### config.mk
export PLATFORM = ihp-sg13g2
export DESIGN_NAME = cg_disparity_eval
export DESIGN_NICKNAME = d
export VERILOG_FILES = /design/src/rtl/rx_disparity_checker_pkg.sv /design/src/rtl/rx_disparity_checker_eval.sv
export SDC_FILE = /design/constraint.sdc
export NUM_CORES = 1
export LEC_CHECK = 0
export BUFFER_PORTS_ARGS = -buffer_cell sg13g2_buf_4
export CAP_MARGIN = 20
export CORE_AREA = 20 20 83 86
export DETAILED_ROUTE_END_ITERATION = 8
export DIE_AREA = 0 0 103 106
export MAX_ROUTING_LAYER = Metal4
export SLEW_MARGIN = 40
export SYNTH_ARGS = -nofsm -noshare
export SYNTH_HDL_FRONTEND = slang
export SYNTH_SLANG_ARGS = --single-unit
export TNS_END_PERCENT = 1
### constraint.sdc
create_clock -name vclk -period 2.34
set_clock_uncertainty 0.15 [all_clocks]
set_input_delay 0.234 -clock vclk [all_inputs]
set_output_delay 0.234 -clock vclk [all_outputs]
set_load 0.05 [all_outputs]
### src/rtl/rx_disparity_checker_pkg.sv
// Shared PCS definitions for 8b/10b running-disparity checking: special sub-block
// patterns, RD encodings, checker FSM states and the per-code-group result payload.
package rx_disparity_checker_pkg;

  localparam int unsigned CG_W = 10;

  localparam logic [5:0] PAT6_POS = 6'b000111;
  localparam logic [5:0] PAT6_NEG = 6'b111000;
  localparam logic [3:0] PAT4_POS = 4'b0011;
  localparam logic [3:0] PAT4_NEG = 4'b1100;

  localparam logic RD_NEG = 1'b0;
  localparam logic RD_POS = 1'b1;

  typedef enum logic [1:0] {
    ST_INIT  = 2'd0,
    ST_TRACK = 2'd1,
    ST_LOST  = 2'd2
  } state_t;

  typedef struct packed {
    logic rd;
    logic disp_err;
    logic cv_err;
  } cg_eval_t;

  function automatic logic [2:0] count_ones6(input logic [5:0] v);
    logic [2:0] n;
    n = '0;
    for (int i = 0; i < 6; i++) n = n + 3'(v[i]);
    return n;
  endfunction

  function automatic logic [2:0] count_ones4(input logic [3:0] v);
    logic [2:0] n;
    n = '0;
    for (int i = 0; i < 4; i++) n = n + 3'(v[i]);
    return n;
  endfunction

endpackage

### src/rtl/rx_disparity_checker_eval.sv
// Combinational disparity evaluation of one code-group: 6b sub-block first, then the
// 4b sub-block starting from the RD left by the 6b sub-block.
module cg_disparity_eval
  import rx_disparity_checker_pkg::*;
(
  input  logic [CG_W-1:0] code_group,
  input  logic            rd_entry,
  output cg_eval_t        eval_c
);

  logic [5:0] sb6;
  logic [3:0] sb4;
  logic [2:0] ones6;
  logic [2:0] ones4;
  logic       rd_mid;
  logic       err6;
  logic       err4;

  assign sb6   = code_group[9:4];
  assign sb4   = code_group[3:0];
  assign ones6 = count_ones6(sb6);
  assign ones4 = count_ones4(sb4);

  always_comb begin
    rd_mid = rd_entry;
    err6   = 1'b0;
    err4   = 1'b0;
    eval_c = '0;

    if ((ones6 > 3'd3) || (sb6 == PAT6_POS)) begin
      err6   = (rd_entry != RD_NEG);
      rd_mid = RD_POS;
    end else if ((ones6 < 3'd3) || (sb6 == PAT6_NEG)) begin
      err6   = (rd_entry != RD_POS);
      rd_mid = RD_NEG;
    end

    eval_c.rd = rd_mid;
    if ((ones4 > 3'd2) || (sb4 == PAT4_POS)) begin
      err4      = (rd_mid != RD_NEG);
      eval_c.rd = RD_POS;
    end else if ((ones4 < 3'd2) || (sb4 == PAT4_NEG)) begin
      err4      = (rd_mid != RD_POS);
      eval_c.rd = RD_NEG;
    end

    eval_c.disp_err = err6 | err4;
    eval_c.cv_err   = (ones6 < 3'd2) || (ones6 > 3'd4) || (ones4 < 3'd1) || (ones4 > 3'd3);
  end

endmodule

---- Word-level counts from Yosys, hierarchy flattened ----
Index checks and enable logic that the tools add are counted.
word-level totals
  input port bits ......................... 11
  bits in registers ....................... 0
  word-level logic and storage cells ...... 38
  output and inout port bits .............. 3
cells by class
  bitwise gates (word level) .............. 3
  equality and inequality tests ........... 4
  $lt $le $gt $ge ......................... 8
  $add $sub $neg .......................... 8
  reductions and logical operators ........ 7
  multiplexer cells ....................... 8
operators with widths
  operator                                                                          count
  3-bit by 1-bit adder with 3-bit output                                            4
  3-bit by 2-bit greater-than comparator with 1-bit output (second input constant)  3
  3-bit by 2-bit < comparator with 1-bit output (second input constant)             3
  1-bit two-way mux                                                                 8
  1-bit logical OR                                                                  7
  2-bit by 1-bit adder with 3-bit output                                            2
  6-bit by 3-bit equality test with 1-bit output (second input constant)            1
  6-bit equality test (second input constant)                                       1
  1-bit by 1-bit adder with 2-bit output                                            2
  4-bit by 2-bit equality test with 1-bit output (second input constant)            1
  4-bit equality test (second input constant)                                       1
  3-bit greater-than comparator (second input constant)                             1
  3-bit by 1-bit < comparator with 1-bit output (second input constant)             1
  1-bit NOT                                                                         2
  1-bit OR                                                                          1

---- Longest topological paths before layout ----
Gate-level depths: netlist of run 1.
  depth after elaboration ................. 13
  depth in mapped cells ................... 6
  depth with buffers taken out ............ 5

---- Worst setup path before layout of run 1 ----
No wires, ideal clock.
  path type ............................... input to output
  start ................................... input code_group[9]
  end ..................................... output eval_c[1] in the netlist's numbering
  path slack .............................. 0.613 ns
  data required time ...................... 1.956 ns
  arrival time ............................ 1.343 ns
  buffers on the path ..................... 1
  cell stages on the path ................. 6
  path through ............................ buf_4 o21ai_1 nand4_1 nand2_2 mux2_1 a221oi_1
RTL lines
  element          line                            source
  start, declared  rx_disparity_checker_eval.sv:6  input logic [CG_W-1:0] code_group,
  end, declared    rx_disparity_checker_eval.sv:8  output cg_eval_t eval_c

==> results by stage, run 1 <==
GRT:
- The initial antenna violation count is 0.
- Entering global routing, the biggest net connects 9 pins.
- The global-route wire length before repair is about 2.4 mm.
- In the global route stage, overall resource usage came out at 2.572%.
- The number of global-route vias before repair was 443.
- For this run the aggregate overflow at the end of global routing stands at 0.

Floorplanning:
- The flow inserted 0 tap cells.
- 14 I/O pins were placed.
- Measured along the y axis, the die boundary spans 106 um.
- The width of the die is 103 um.
- Row generation in the floorplan step produced 16 rows.
- The die covers 10920 um^2.
- Once the floorplan was initialized, standard cells occupied roughly 15% of the core.
- The placeable core region is 3774 um^2.

Power:
- The main power-consuming group is combinational cells.
- The worst-case IR drop observed on VDD is 1.252 mV.
- The combinational share of power is 99.7%.
- The internal portion of the total power is just under 30 uW.
- The switching part of the total power is a little under three fifths.
- After layout, the design draws a total of between 60 and 70 uW.
- The switching power total is between 30 and 40 uW.
- Sequential cells consume a total of 0 uW.
- For this design the static power due to leakage is 190.2 nW.
- In this run the power density over the cells is 89.98 nW/um^2.
- Registers are responsible for 0% of the overall power.
- In this run, power in combinational logic comes to 66.4 uW.

Placement:
- Before CTS, the worst setup slack after placement is 0.6358 ns.
- The count of buffers added on input and output ports is 14.
- At the end of routability-driven placement, the weighted congestion stood at 0.6113.
- After legalization and detailed placement, the total HPWL measured 1.250 mm.

Critical path:
- The standard cell with the maximum stage delay on the critical path is sg13g2_a221oi_1.
- The number of buffer and inverter instances along the worst setup path is 3.
- The signal arrival time at the worst endpoint is around 1.3 ns.
- The critical path class is in -> out.
- At the worst endpoint, the required time is 1.96 ns.
- The peak per-stage delay on the critical path is 0.22 ns.
- The signal on the critical path passes through buf_4 > buf_1 > nor3_2 > a221oi_1 > nand2_2 > mux2_1 > a221oi_1 > buf_4.
- The largest fanout of any net on the critical path is 8.
- The startpoint type of the worst setup path is an input port.
- The worst setup path is captured at an output pin.
- The cell family contributing the most delay on the critical path is buffers and inverters.

Timing:
- Setup violations remaining at the end of the flow were counted as 0.
- The setup TNS is 0 ns.
- The number of hold violations in the final report was 0.
- The final worst-path cycle share is 72.55%.
- The count of final max-slew check failures came to 0.
- The final critical-path required period is approximately 1.7 ns.
- Measured against its own limit, the worst slew margin works out to 92.37%.
- Setup repair after global routing left no endpoint under its margin.
- The number of max-fanout violations in the final report is 0.
- The measured slew at the worst slew-check pin is 0.1914 ns.
- Setup slack closes at approximately 0.64 ns.
- The upper clock frequency limit is roughly 600 MHz.

Drt:
- The sum of routed wire length over all layers is around 1.4 mm.
- The total vias in the final route is ~420.
- The mean routed wirelength per cell is 19.70 um.
- The number of nets with antenna violations after routing is 0.
- The mean number of vias per cell is 5.901.
- The pre-antenna-repair detailed-routing pass consisted of 4 iterations.
- In the routed design, unresolved DRC markers number 0.
- After the first detailed-routing iteration, the DRC count stood at 43.

Synth:
- The instance count of the mapped netlist is 57.
- For this run, the number of Yosys warnings is 0.
- Summed over all instances, the cell type with the most area after synthesis is sg13g2_o21ai_1.
- By area the synthesized netlist is led by sg13g2_o21ai_1 11%, sg13g2_a21oi_1 9.4%, sg13g2_buf_8 8.2%.
- The portion of the post-synthesis area used by sequential elements is 0%.
- The distinct cell type count of the synthesized netlist is 19.
- The fraction of post-synthesis cell area in the top cell type by area is 11.01%.
- In the synthesized netlist, the cells that appear most often are 7 x sg13g2_inv_1, 7 x sg13g2_o21ai_1, 6 x sg13g2_a21oi_1, 6 x sg13g2_nor2_1, 4 x sg13g2_nor3_1.
- After synthesis, the mean cell area works out to 10.12 um^2.
- After synthesis the cells add up to 577.0 um^2.
- When the netlist entered floorplanning its net count stood at 68.

Finish:
- The fraction of final layout cells sized beyond drive strength 1 is 23.94%.
- The layout overhead on the synthesized area is 28.30%.
- In the finished layout, the clock tree contains a buffer count of 0.
- The number of antenna diodes in the final layout is 0.
- The filler cells instantiated in the layout total 290.
- The area taken by flip-flops and latches is 0 um^2.
- The final layout contains 84 nets.
- The number of sequential cells in the layout is 0.

Hold path:
- The worst hold path belongs to the class in -> out.

Clock tree:
- After clock tree synthesis, the repair step resized 0 gates.
- The number of setup buffers added after CTS is 0.
- The number of hold buffers added after cts is 0.

Run status:
- The flow ran to the end, and the final reports show no timing, DRC or antenna violations.

Flow run:
- The max-capacitance violation count is 0.
final cells by class:
class                           count  area (um^2)  area share [%]
Timing Repair Buffer               17        225.0           30.39
Multi-Input combinational cell     47        477.2           64.46
Inverter                            7        38.10           5.147
cell usage in the layout (no fill, tap or decap):
cell and instances:
sg13g2_nand2_2 2, sg13g2_buf_1 3, sg13g2_or3_1 1, sg13g2_nor3_2 1, sg13g2_nor3_1 4, sg13g2_a21o_1 3
sg13g2_buf_4 14, sg13g2_and3_1 3, sg13g2_inv_1 7, sg13g2_o21ai_1 7, sg13g2_mux2_1 1, sg13g2_nand3_1 3
sg13g2_nand4_1 2, sg13g2_nand2_1 2, sg13g2_nor2b_1 1, sg13g2_a221oi_1 2, sg13g2_nor2_1 6, sg13g2_a22oi_1 3
sg13g2_a21oi_1 6
worst min-delay path, cell delays in order:
cell and delay, ns:
sg13g2_buf_4 0.07, sg13g2_a22oi_1 0.06, sg13g2_nand4_1 0.05, sg13g2_buf_4 0.12
cells by family (layout without fill, tap and decap cells):
family	Yosys count	in the layout	synth area share [%]
muxes	1	1	3.145
buffers and inverters	10	24	17.30
and+or+nand+nor	25	25	41.83
AOI/OAI and AO/OA	21	21	37.72
layer usage:
metal	routed length (um)	up-vias	track usage, %
Metal1	-	234	-
Metal2	637	185	4.184
Metal3	762	0	3.259
Metal4	0	0	0
Metal5	0	-	-
stage by stage:
| step | instance area [um^2] | hold slack [ns] | cells | utilization [%] |
|---|---|---|---|---|
| 5_1_grt | 740.3 | 0.6531 | 71 | 19.62 |
| 2_1_floorplan | 577.0 | 0.5240 | 57 | - |
| 3_3_place_gp | 740.3 | 0.6225 | 71 | 19.62 |
| 4_1_cts | 740.3 | 0.6358 | 71 | 19.62 |
| 6_report | 740.3 | 0.6286 | 71 | 19.62 |
| 3_5_place_dp | 740.3 | 0.6358 | 71 | 19.62 |
power by group through the flow:
stage / combinational (mW) / sequential, mW / clock [mW]
after floorplan: 0.0429 / 0 / 0
after global placement: 0.0659 / 0 / 0
after detailed placement: 0.0671 / 0 / 0
after CTS: 0.0673 / 0 / 0
after global routing: 0.0730 / 0 / 0
worst paths after layout:
check	from	to	slack, ns	cells after the start
min	code_group[0]	eval_c[0]	0.63	4
max	code_group[8]	eval_c[1]	0.64	8
No activity file was read; power rests on OpenSTA's default activity.
==> run 2, diff against run 1 <==
==> constraint.sdc (replaced) <==
create_clock -name vclk -period 1.57
set_clock_uncertainty 0.15 [all_clocks]
set_input_delay 0.157 -clock vclk [all_inputs]
set_output_delay 0.157 -clock vclk [all_outputs]
set_load 0.05 [all_outputs]
==> run 2 against run 1 <==
Final cell count unchanged. Utilization unchanged. Total power up 48%. Worst hold slack worse by 0.16 ns. Global-route usage down 0.14 points. Setup slack worse by 0.52 ns. First-iteration DRC count down 56%. Die area unchanged. Non-clock buffer count unchanged.
==> results by stage, run 2 (synthesis results as in run 1) <==
GRT:
- The number of global-route vias before repair is 430 (-2.9%).
- The initial antenna violation count is 0 (unchanged).
- The pin count of the biggest net entering global routing came to 9 (unchanged).
- The all-layer global routing usage came to 2.436% (-0.14 points).
- The global-route wire length before repair was 2.275 mm (-6.5%).
- The remaining global-route overflow came to 0 (unchanged).

Drt:
- The number of nets with antenna violations after routing is 0 (unchanged).
- The amount of wire on Metal4 after detailed routing is 7 um (+7 um).
- The iteration count of the initial detailed-routing pass is 4 (unchanged).
- The initial DRC count is 19 (-56%).
- The mean number of vias per cell is 5.746 (-2.6%).
- The detailed-routing wirelength on Metal2 is 645 um (+1.3%).
- The sum of routed wire length over all layers came to 1.392 mm (-0.50%).
- The residual DRC count is 0 (unchanged).
- The mean routed wirelength per cell was 19.61 um (-0.50%).
- The total vias in the final route was 408 (-2.6%).
- The wire length on Metal3 is 740 um (-2.9%).

Floorplanning:
- The vertical extent of the die is 106 um (unchanged).
- The count of inserted tapcells is 0 (unchanged).
- The top-level I/O count is 14 (unchanged).
- The placeable core region is 3774 um^2 (unchanged).
- The die outline area came to 10920 um^2 (unchanged).
- The width of the die came to 103 um (unchanged).
- The starting utilization of the core area is 15.29% (unchanged).
- The number of cell rows came to 16 (unchanged).

Placement:
- The final HPWL from detailed placement is 1.222 mm (-2.2%).
- The final RePlAce weighted congestion is 0.6200 (+1.4%).
- The placed cell area was 740.3 um^2 (unchanged).
- The pre-CTS setup slack came to 0.1149 ns (-0.5209 ns).
- The number of buffers added on ports is 14 (unchanged).

Timing:
- The worst setup margin came to 0.1174 ns (-0.5250 ns).
- Derived from the worst setup path, the maximum achievable clock frequency is approximately 690 MHz.
- The measured slew at the worst slew-check pin is 0.1867 ns (-0.004658 ns).
- Setup repair after global routing left no endpoint under its margin.
- The setup-violating endpoint count in the final report is 0 (unchanged).
- The count of final max-slew check failures came to 0 (unchanged).
- The final critical-path required period is 1.453 ns.
- The number of hold violations in the final report is 0 (unchanged).
- The worst path uses slightly above 90% of the clock period.
- The number of max-fanout violations in the final report came to 0 (unchanged).
- The setup TNS came to 0 ns (unchanged).
- The headroom to the max-slew limit came to 92.55% (+0.19 points).

Clock tree:
- The number of setup buffers added after CTS was 0 (unchanged).
- The number of hold buffers added after cts is 0 (unchanged).
- The total of cells resized after clock tree synthesis was 0 (unchanged).

Power:
- The power dissipated in combinational cells is 98.4 uW (+48%).
- The total sequential power is 0 uW.
- The combinational share of power is 99.8% (about the same).
- The switching part of the total power came to 55.35% (-0.25 points).
- The worst-case vdd ir drop is 0.5125 mV (-59%).
- The leakage power total is 190.6 nW (+0.21%).
- The main power-consuming group is combinational cells.
- The portion of total power attributed to sequential cells is 0% (unchanged).
- The ratio of total power to cell area came to 133.1 nW/um^2 (+48%).
- The switching power total is 54.55 uW (+47%).
- The cell-internal power is 43.82 uW (+49%).

Critical path:
- The sort of element at the end of the critical path is an output pin.
- The startpoint type of the worst setup path is an input port.
- The critical path is of the in -> out type.
- The peak per-stage delay on the critical path came to 0.20 ns (-0.02 ns).
- The critical path goes through buf_4 > buf_1 > nor3_2 > a221oi_1 > nand2_2 > mux2_1 > a221oi_1 > buf_4.
- The signal arrival time at the worst endpoint is 1.15 ns (-0.16 ns).
- The largest fanout of any net on the critical path is 8 (unchanged).
- The standard cell with the maximum stage delay on the critical path is sg13g2_a221oi_1.
- The worst path required time is 1.26 ns (-0.70 ns).

Hold path:
- The class of the worst hold path is in -> out.
- The worst hold path begins at rd_entry.
- The hold path endpoint is eval_c[1].
- The worst hold path cell count is 4 (unchanged).

Flow run:
- The max-capacitance violation count was 0 (unchanged).

Run status:
- The flow ran to the end, and the final reports show no timing, DRC or antenna violations.

Finish:
- The most frequent standard cell in the layout excluding fill and tap cells is sg13g2_buf_4.
- The number of clock buffer instances in the layout is 0 (unchanged).
- The antenna cell count is 0 (unchanged).
- The count of nets after finishing is 84 (unchanged).
- The fraction of final layout cells sized beyond drive strength 1 came to 23.94% (unchanged).
- The area taken by flip-flops and latches came to 0 um^2 (unchanged).
- The number of sequential cells in the layout is 0 (unchanged).
- The library cells used most frequently in the layout, excluding fill and tap cells, are 14 x sg13g2_buf_4, 7 x sg13g2_inv_1, 7 x sg13g2_o21ai_1, 6 x sg13g2_a21oi_1, 6 x sg13g2_nor2_1.
- The final instance area is 740.3 um^2 (unchanged).
- The layout overhead on the synthesized area is 28.30% (unchanged).
- The area of combinational cells with multiple inputs is 477.2 um^2 (unchanged).
- The number of fill cells in the layout came to 289 (-0.34%).
## run 2: cell counts in the layout (fill, tap and decap cells not counted)
Identical to the previous run, type by type.
## run 2: stage by stage
| step | instances | power, mW | util (%) | hold slack, ns |
|---|---|---|---|---|
| 3_3_place_gp | 71 | 0.09789 | 19.62 | 0.4755 |
| 6_report | 71 | 0.09856 | 19.62 | 0.4672 |
| 2_1_floorplan | 57 | 0.06395 | - | 0.3700 |
| 5_1_grt | 71 | 0.1079 | 19.62 | 0.4818 |
| 3_5_place_dp | 71 | 0.09918 | 19.62 | 0.4677 |
| 4_1_cts | 71 | 0.09941 | 19.62 | 0.4700 |
## run 2: worst max-delay path, delay by kind of cell
kind / cells / cell delay [ns]
AO/OA/AOI/OAI: 2 / 0.36
buffers and inverters: 3 / 0.35
AND/OR/NAND/NOR: 2 / 0.14
multiplexers: 1 / 0.13
## run 2: worst max-delay path by stage
stage	from	to	slack, ns	depth (start not counted)
after floorplan	code_group[6]	eval_c[1]	0.01	6
after global placement	code_group[9]	eval_c[1]	0.11	8
after detailed placement	code_group[9]	eval_c[1]	0.11	8
after CTS	code_group[9]	eval_c[1]	0.11	8
after global routing	code_group[9]	eval_c[1]	0.02	8
final	code_group[9]	eval_c[1]	0.12	8
## run 2: power by group through the flow
stage	clock, mW	sequential (mW)	combinational [mW]
3_3_place_gp	0	0	0.0979
4_1_cts	0	0	0.0994
3_5_place_dp	0	0	0.0992
2_1_floorplan	0	0	0.0640
5_1_grt	0	0	0.108
## run 2: final cells by class
cell class	count	area share, %
Multi-Input combinational cell	47	64.46
Timing Repair Buffer	17	30.39
Inverter	7	5.147
## run 2: routing by layer
metal | global-route usage, % | part of all wire [%]
Metal4 | 0 | 0.50
Metal5 | - | 0
Metal3 | 3.226 | 53
Metal2 | 3.770 | 46
==> run 3, diff against run 2 <==
--- a/config.mk
+++ b/config.mk
@@ -5,11 +5,12 @@
 export SDC_FILE = /design/constraint.sdc
 export NUM_CORES = 1
 export LEC_CHECK = 0
+export ABC_AREA = 1
 export BUFFER_PORTS_ARGS = -buffer_cell sg13g2_buf_4
 export CAP_MARGIN = 20
-export CORE_AREA = 20 20 83 86
+export CORE_AREA = 18 18 81 84
 export DETAILED_ROUTE_END_ITERATION = 8
-export DIE_AREA = 0 0 103 106
+export DIE_AREA = 0 0 99 102
 export MAX_ROUTING_LAYER = Metal4
 export SLEW_MARGIN = 40
 export SYNTH_ARGS = -nofsm -noshare
==> run 3 against run 2 <==
Worst hold slack worse by 0.034 ns. Synthesized area down 11%. Count of clock-buffer cells in the layout unchanged. Global-route usage down 0.42 points. Largest power group unchanged. Sequential cell count unchanged.
==> results by stage, run 3 <==
Synth:
- The net count after synthesis was 70 (+2.9%).
- The netlist area before placement was 515.3 um^2 (-11%).
- Counting instances in the post-synthesis netlist gives the leading cell types as 16 x sg13g2_nand2_1, 9 x sg13g2_nand2_2, 6 x sg13g2_inv_1.
- The instance count of the mapped netlist was 59 (+3.5%).
- The biggest area contributor in the post-synthesis netlist is sg13g2_nand2_1.
- By instance count, the leading cell after synthesis is sg13g2_nand2_1.
- The average instance area after synthesis is 8.734 um^2 (-14%).
- The number of synthesis warnings is 0 (unchanged).
- The fraction of post-synthesis cell area in the top cell type by area is 22.54% (+12 points).
- The portion of the post-synthesis area used by sequential elements is 0% (unchanged).
- The distinct cell type count of the synthesized netlist is 15 (-4).
- After synthesis, the cell types taking the most area are sg13g2_nand2_1 23%, sg13g2_nand2_2 19%, sg13g2_nand3_1 8.8%.

Timing:
- The measured slew at the worst slew-check pin came to 0.1749 ns (-0.01180 ns).
- The number of max-fanout violations in the final report is 0 (unchanged).
- The count of final max-slew check failures was 0 (unchanged).
- The number of hold violations in the final report is 0 (unchanged).
- The final worst-path cycle share is 96.18% (+3.7 points).
- The upper clock frequency limit came to 662.2 MHz (-3.8%).
- The headroom to the max-slew limit is 93.02% (+0.47 points).
- The final critical-path required period is 1.510 ns (+0.05746 ns).
- The worst slack on hold paths came to 0.4327 ns (-0.03443 ns).
- Setup repair after global routing could not meet its margin everywhere.
- The setup-violating endpoint count in the final report is 0 (unchanged).
- The setup TNS was 0 ns (unchanged).

Drt:
- The residual DRC count is 0 (unchanged).
- The sum of routed wire length over all layers is 1.208 mm (-13%).
- The wire length on Metal3 is 506 um (-32%).
- The number of nets with antenna violations after routing is 0 (unchanged).
- The total vias in the final route came to 375 (-8.1%).
- The detailed-routing wirelength on Metal2 is 690 um (+7.0%).
- The iteration count of the initial detailed-routing pass was 4 (unchanged).
- The initial DRC count is 25 (+6).
- The mean routed wirelength per cell is 15.49 um (-21%).
- The amount of wire on Metal4 after detailed routing is 11 um (+57%).
- The mean number of vias per cell was 4.808 (-16%).

Floorplanning:
- The die outline area was 10100 um^2 (-7.5%).
- The vertical extent of the die was 102 um (-3.8%).
- The count of inserted tapcells is 0 (unchanged).
- The placeable core region is 4010 um^2 (+6.2%).
- The width of the die is 99 um (-3.9%).
- The starting utilization of the core area is 12.85% (-2.4 points).
- The top-level I/O count came to 14 (unchanged).
- The number of cell rows was 17 (+1).

GRT:
- The Metal3 track demand over resource in global routing is 2.676% (-0.55 points).
- The global-route Metal4 utilization is 0% (unchanged).
- The remaining global-route overflow is 0 (unchanged).
- The most utilized layer in the global route result is Metal2.
- The all-layer global routing usage is 2.016% (-0.42 points).
- The pin count of the biggest net entering global routing is 6 (-3).
- The initial antenna violation count is 0 (unchanged).
- The number of global-route vias before repair is 367 (-15%).
- The Metal2 track demand over resource in global routing is 3.197% (-0.57 points).
- The global-route wire length before repair is 1.771 mm (-22%).

Clock tree:
- The number of hold buffers added after cts is 0 (unchanged).

Power:
- The total sequential power is 0 uW.
- The switching power total was 70.32 uW (+29%).
- The total power of the final layout came to 131.1 uW (+33%).
- The portion of total power attributed to sequential cells is 0% (unchanged).
- The power dissipated in combinational cells is 131 uW (+33%).
- The switching part of the total power was 53.64% (-1.7 points).
- The leakage power total came to 201.8 nW (+5.9%).
- The ratio of total power to cell area was 157.4 nW/um^2 (+18%).
- The combinational share of power is 99.9% (about the same).
- The cell-internal power was 60.56 uW (+38%).
- The worst-case vdd ir drop is 0.8306 mV (+62%).
- The main power-consuming group is combinational cells.

Finish:
- The most frequent standard cell in the layout excluding fill and tap cells is sg13g2_nand2_2.
- Relative to the synthesized area, the layout overhead comes to 61.62%.
- The antenna cell count is 0 (unchanged).
- The fraction of final layout cells sized beyond drive strength 1 is 48.72% (+25 points).
- The utilization of the core after routing is 20.77% (+1.2 points).
- The number of clock buffer instances in the layout is 0 (unchanged).
- The final instance area came to 832.8 um^2 (+13%).
- Leaving out fill and tap cells, the most frequent cells in the layout are 13 x sg13g2_nand2_2, 12 x sg13g2_nand2_1, 11 x sg13g2_buf_4, 6 x sg13g2_inv_1.
- The area taken by flip-flops and latches was 0 um^2 (unchanged).
- The number of fill cells in the layout is 308 (+6.6%).
- The number of sequential cells in the layout came to 0 (unchanged).
- The count of nets after finishing was 91 (+8.3%).

Critical path:
- The sort of element at the end of the critical path is an output pin.
- The largest fanout of any net on the critical path came to 3 (-5).
- The peak per-stage delay on the critical path is 0.15 ns (-0.05 ns).
- The most frequent cell on the critical path is sg13g2_nand2_2.
- The standard cell with the maximum stage delay on the critical path is sg13g2_nand3_1.
- The signal arrival time at the worst endpoint is 1.20 ns (+0.05 ns).
- The worst path required time is 1.26 ns (about the same).
- The startpoint type of the worst setup path is an input port.
- The signal on the critical path passes through buf_16 > inv_8 > nand2_2 > nand3_1 > nand3_1 > inv_2 > a21oi_2 > nor2_2 > inv_2 > nand2_2 > nand3_1 > nand2_2 > nand2_2 > nand2_2 > nand2_2 > buf_8.
- The worst setup path is of the in -> out kind.

Run status:
- The flow ran to the end, and the final reports show no timing, DRC or antenna violations.

Placement:
- The placed cell area was 718.5 um^2 (-2.9%).
- The final RePlAce weighted congestion is 0.5697 (-8.1%).
- The number of buffers added on ports is 14 (unchanged).
- The final HPWL from detailed placement was 1.001 mm (-18%).

Hold path:
- The class of the worst hold path is in -> out.

Flow run:
- The max-capacitance violation count is 0 (unchanged).
==> run 3: cell types whose count changed in the layout (fill, tap and decap cells not counted), moves of 4 or more <==
cell,previous run,this run
sg13g2_a21oi_1,6,1
sg13g2_nand2_1,2,12
sg13g2_nand2_2,2,13
sg13g2_nor3_1,4,0
sg13g2_o21ai_1,7,2
==> run 3: power groups by stage <==
| stage | logic, mW | clock network, mW | registers [mW] |
|---|---|---|---|
| 2_1_floorplan | 0.0721 | 0 | 0 |
| 3_3_place_gp | 0.111 | 0 | 0 |
| 3_5_place_dp | 0.113 | 0 | 0 |
| 4_1_cts | 0.113 | 0 | 0 |
| 5_1_grt | 0.142 | 0 | 0 |
==> run 3: through the flow <==
| step | std cells | setup WS, ns |
|---|---|---|
| floorplan | 59 | 0.1344 |
| global placement | 73 | 0.08616 |
| detailed placement | 73 | 0.05342 |
| CTS | 73 | 0.05256 |
| global route | 78 | -0.05069 |
| finish | 78 | 0.05994 |
==> run 3: cell families after synthesis <==
group / synth area share (%)
buffers and inverters: 13.38
and+or+nand+nor: 73.24
AOI/OAI and AO/OA: 13.38
==> run 3: worst max-delay path, delay by kind of cell <==
kind	cells	cell delay (ns)
AOI/OAI and AO/OA	1	0.04
and+or+nand+nor	10	0.75
buffers and inverters	5	0.27
==> run 3: cell type report <==
type               instances  area, um^2  area share, %
multi-input cells         48       460.9          55.34
repair buffers            19       288.5          34.64
inverters                 11       83.46          10.02
==> run 3: final timing paths <==
check | from | end | depth (start not counted)
min | rd_entry | eval_c[1] | 4
max | code_group[5] | eval_c[1] | 16
==> run 3: repair_timing <==
item,CTS,global route
gates resized for setup,0,11
setup buffers,0,5
setup endpoints to repair,0,2
==> run 3: layer usage <==
metal,vias up,share of wire [%]
Metal1,221,-
Metal2,150,57
Metal3,4,42
Metal4,0,0.91
Metal5,-,0
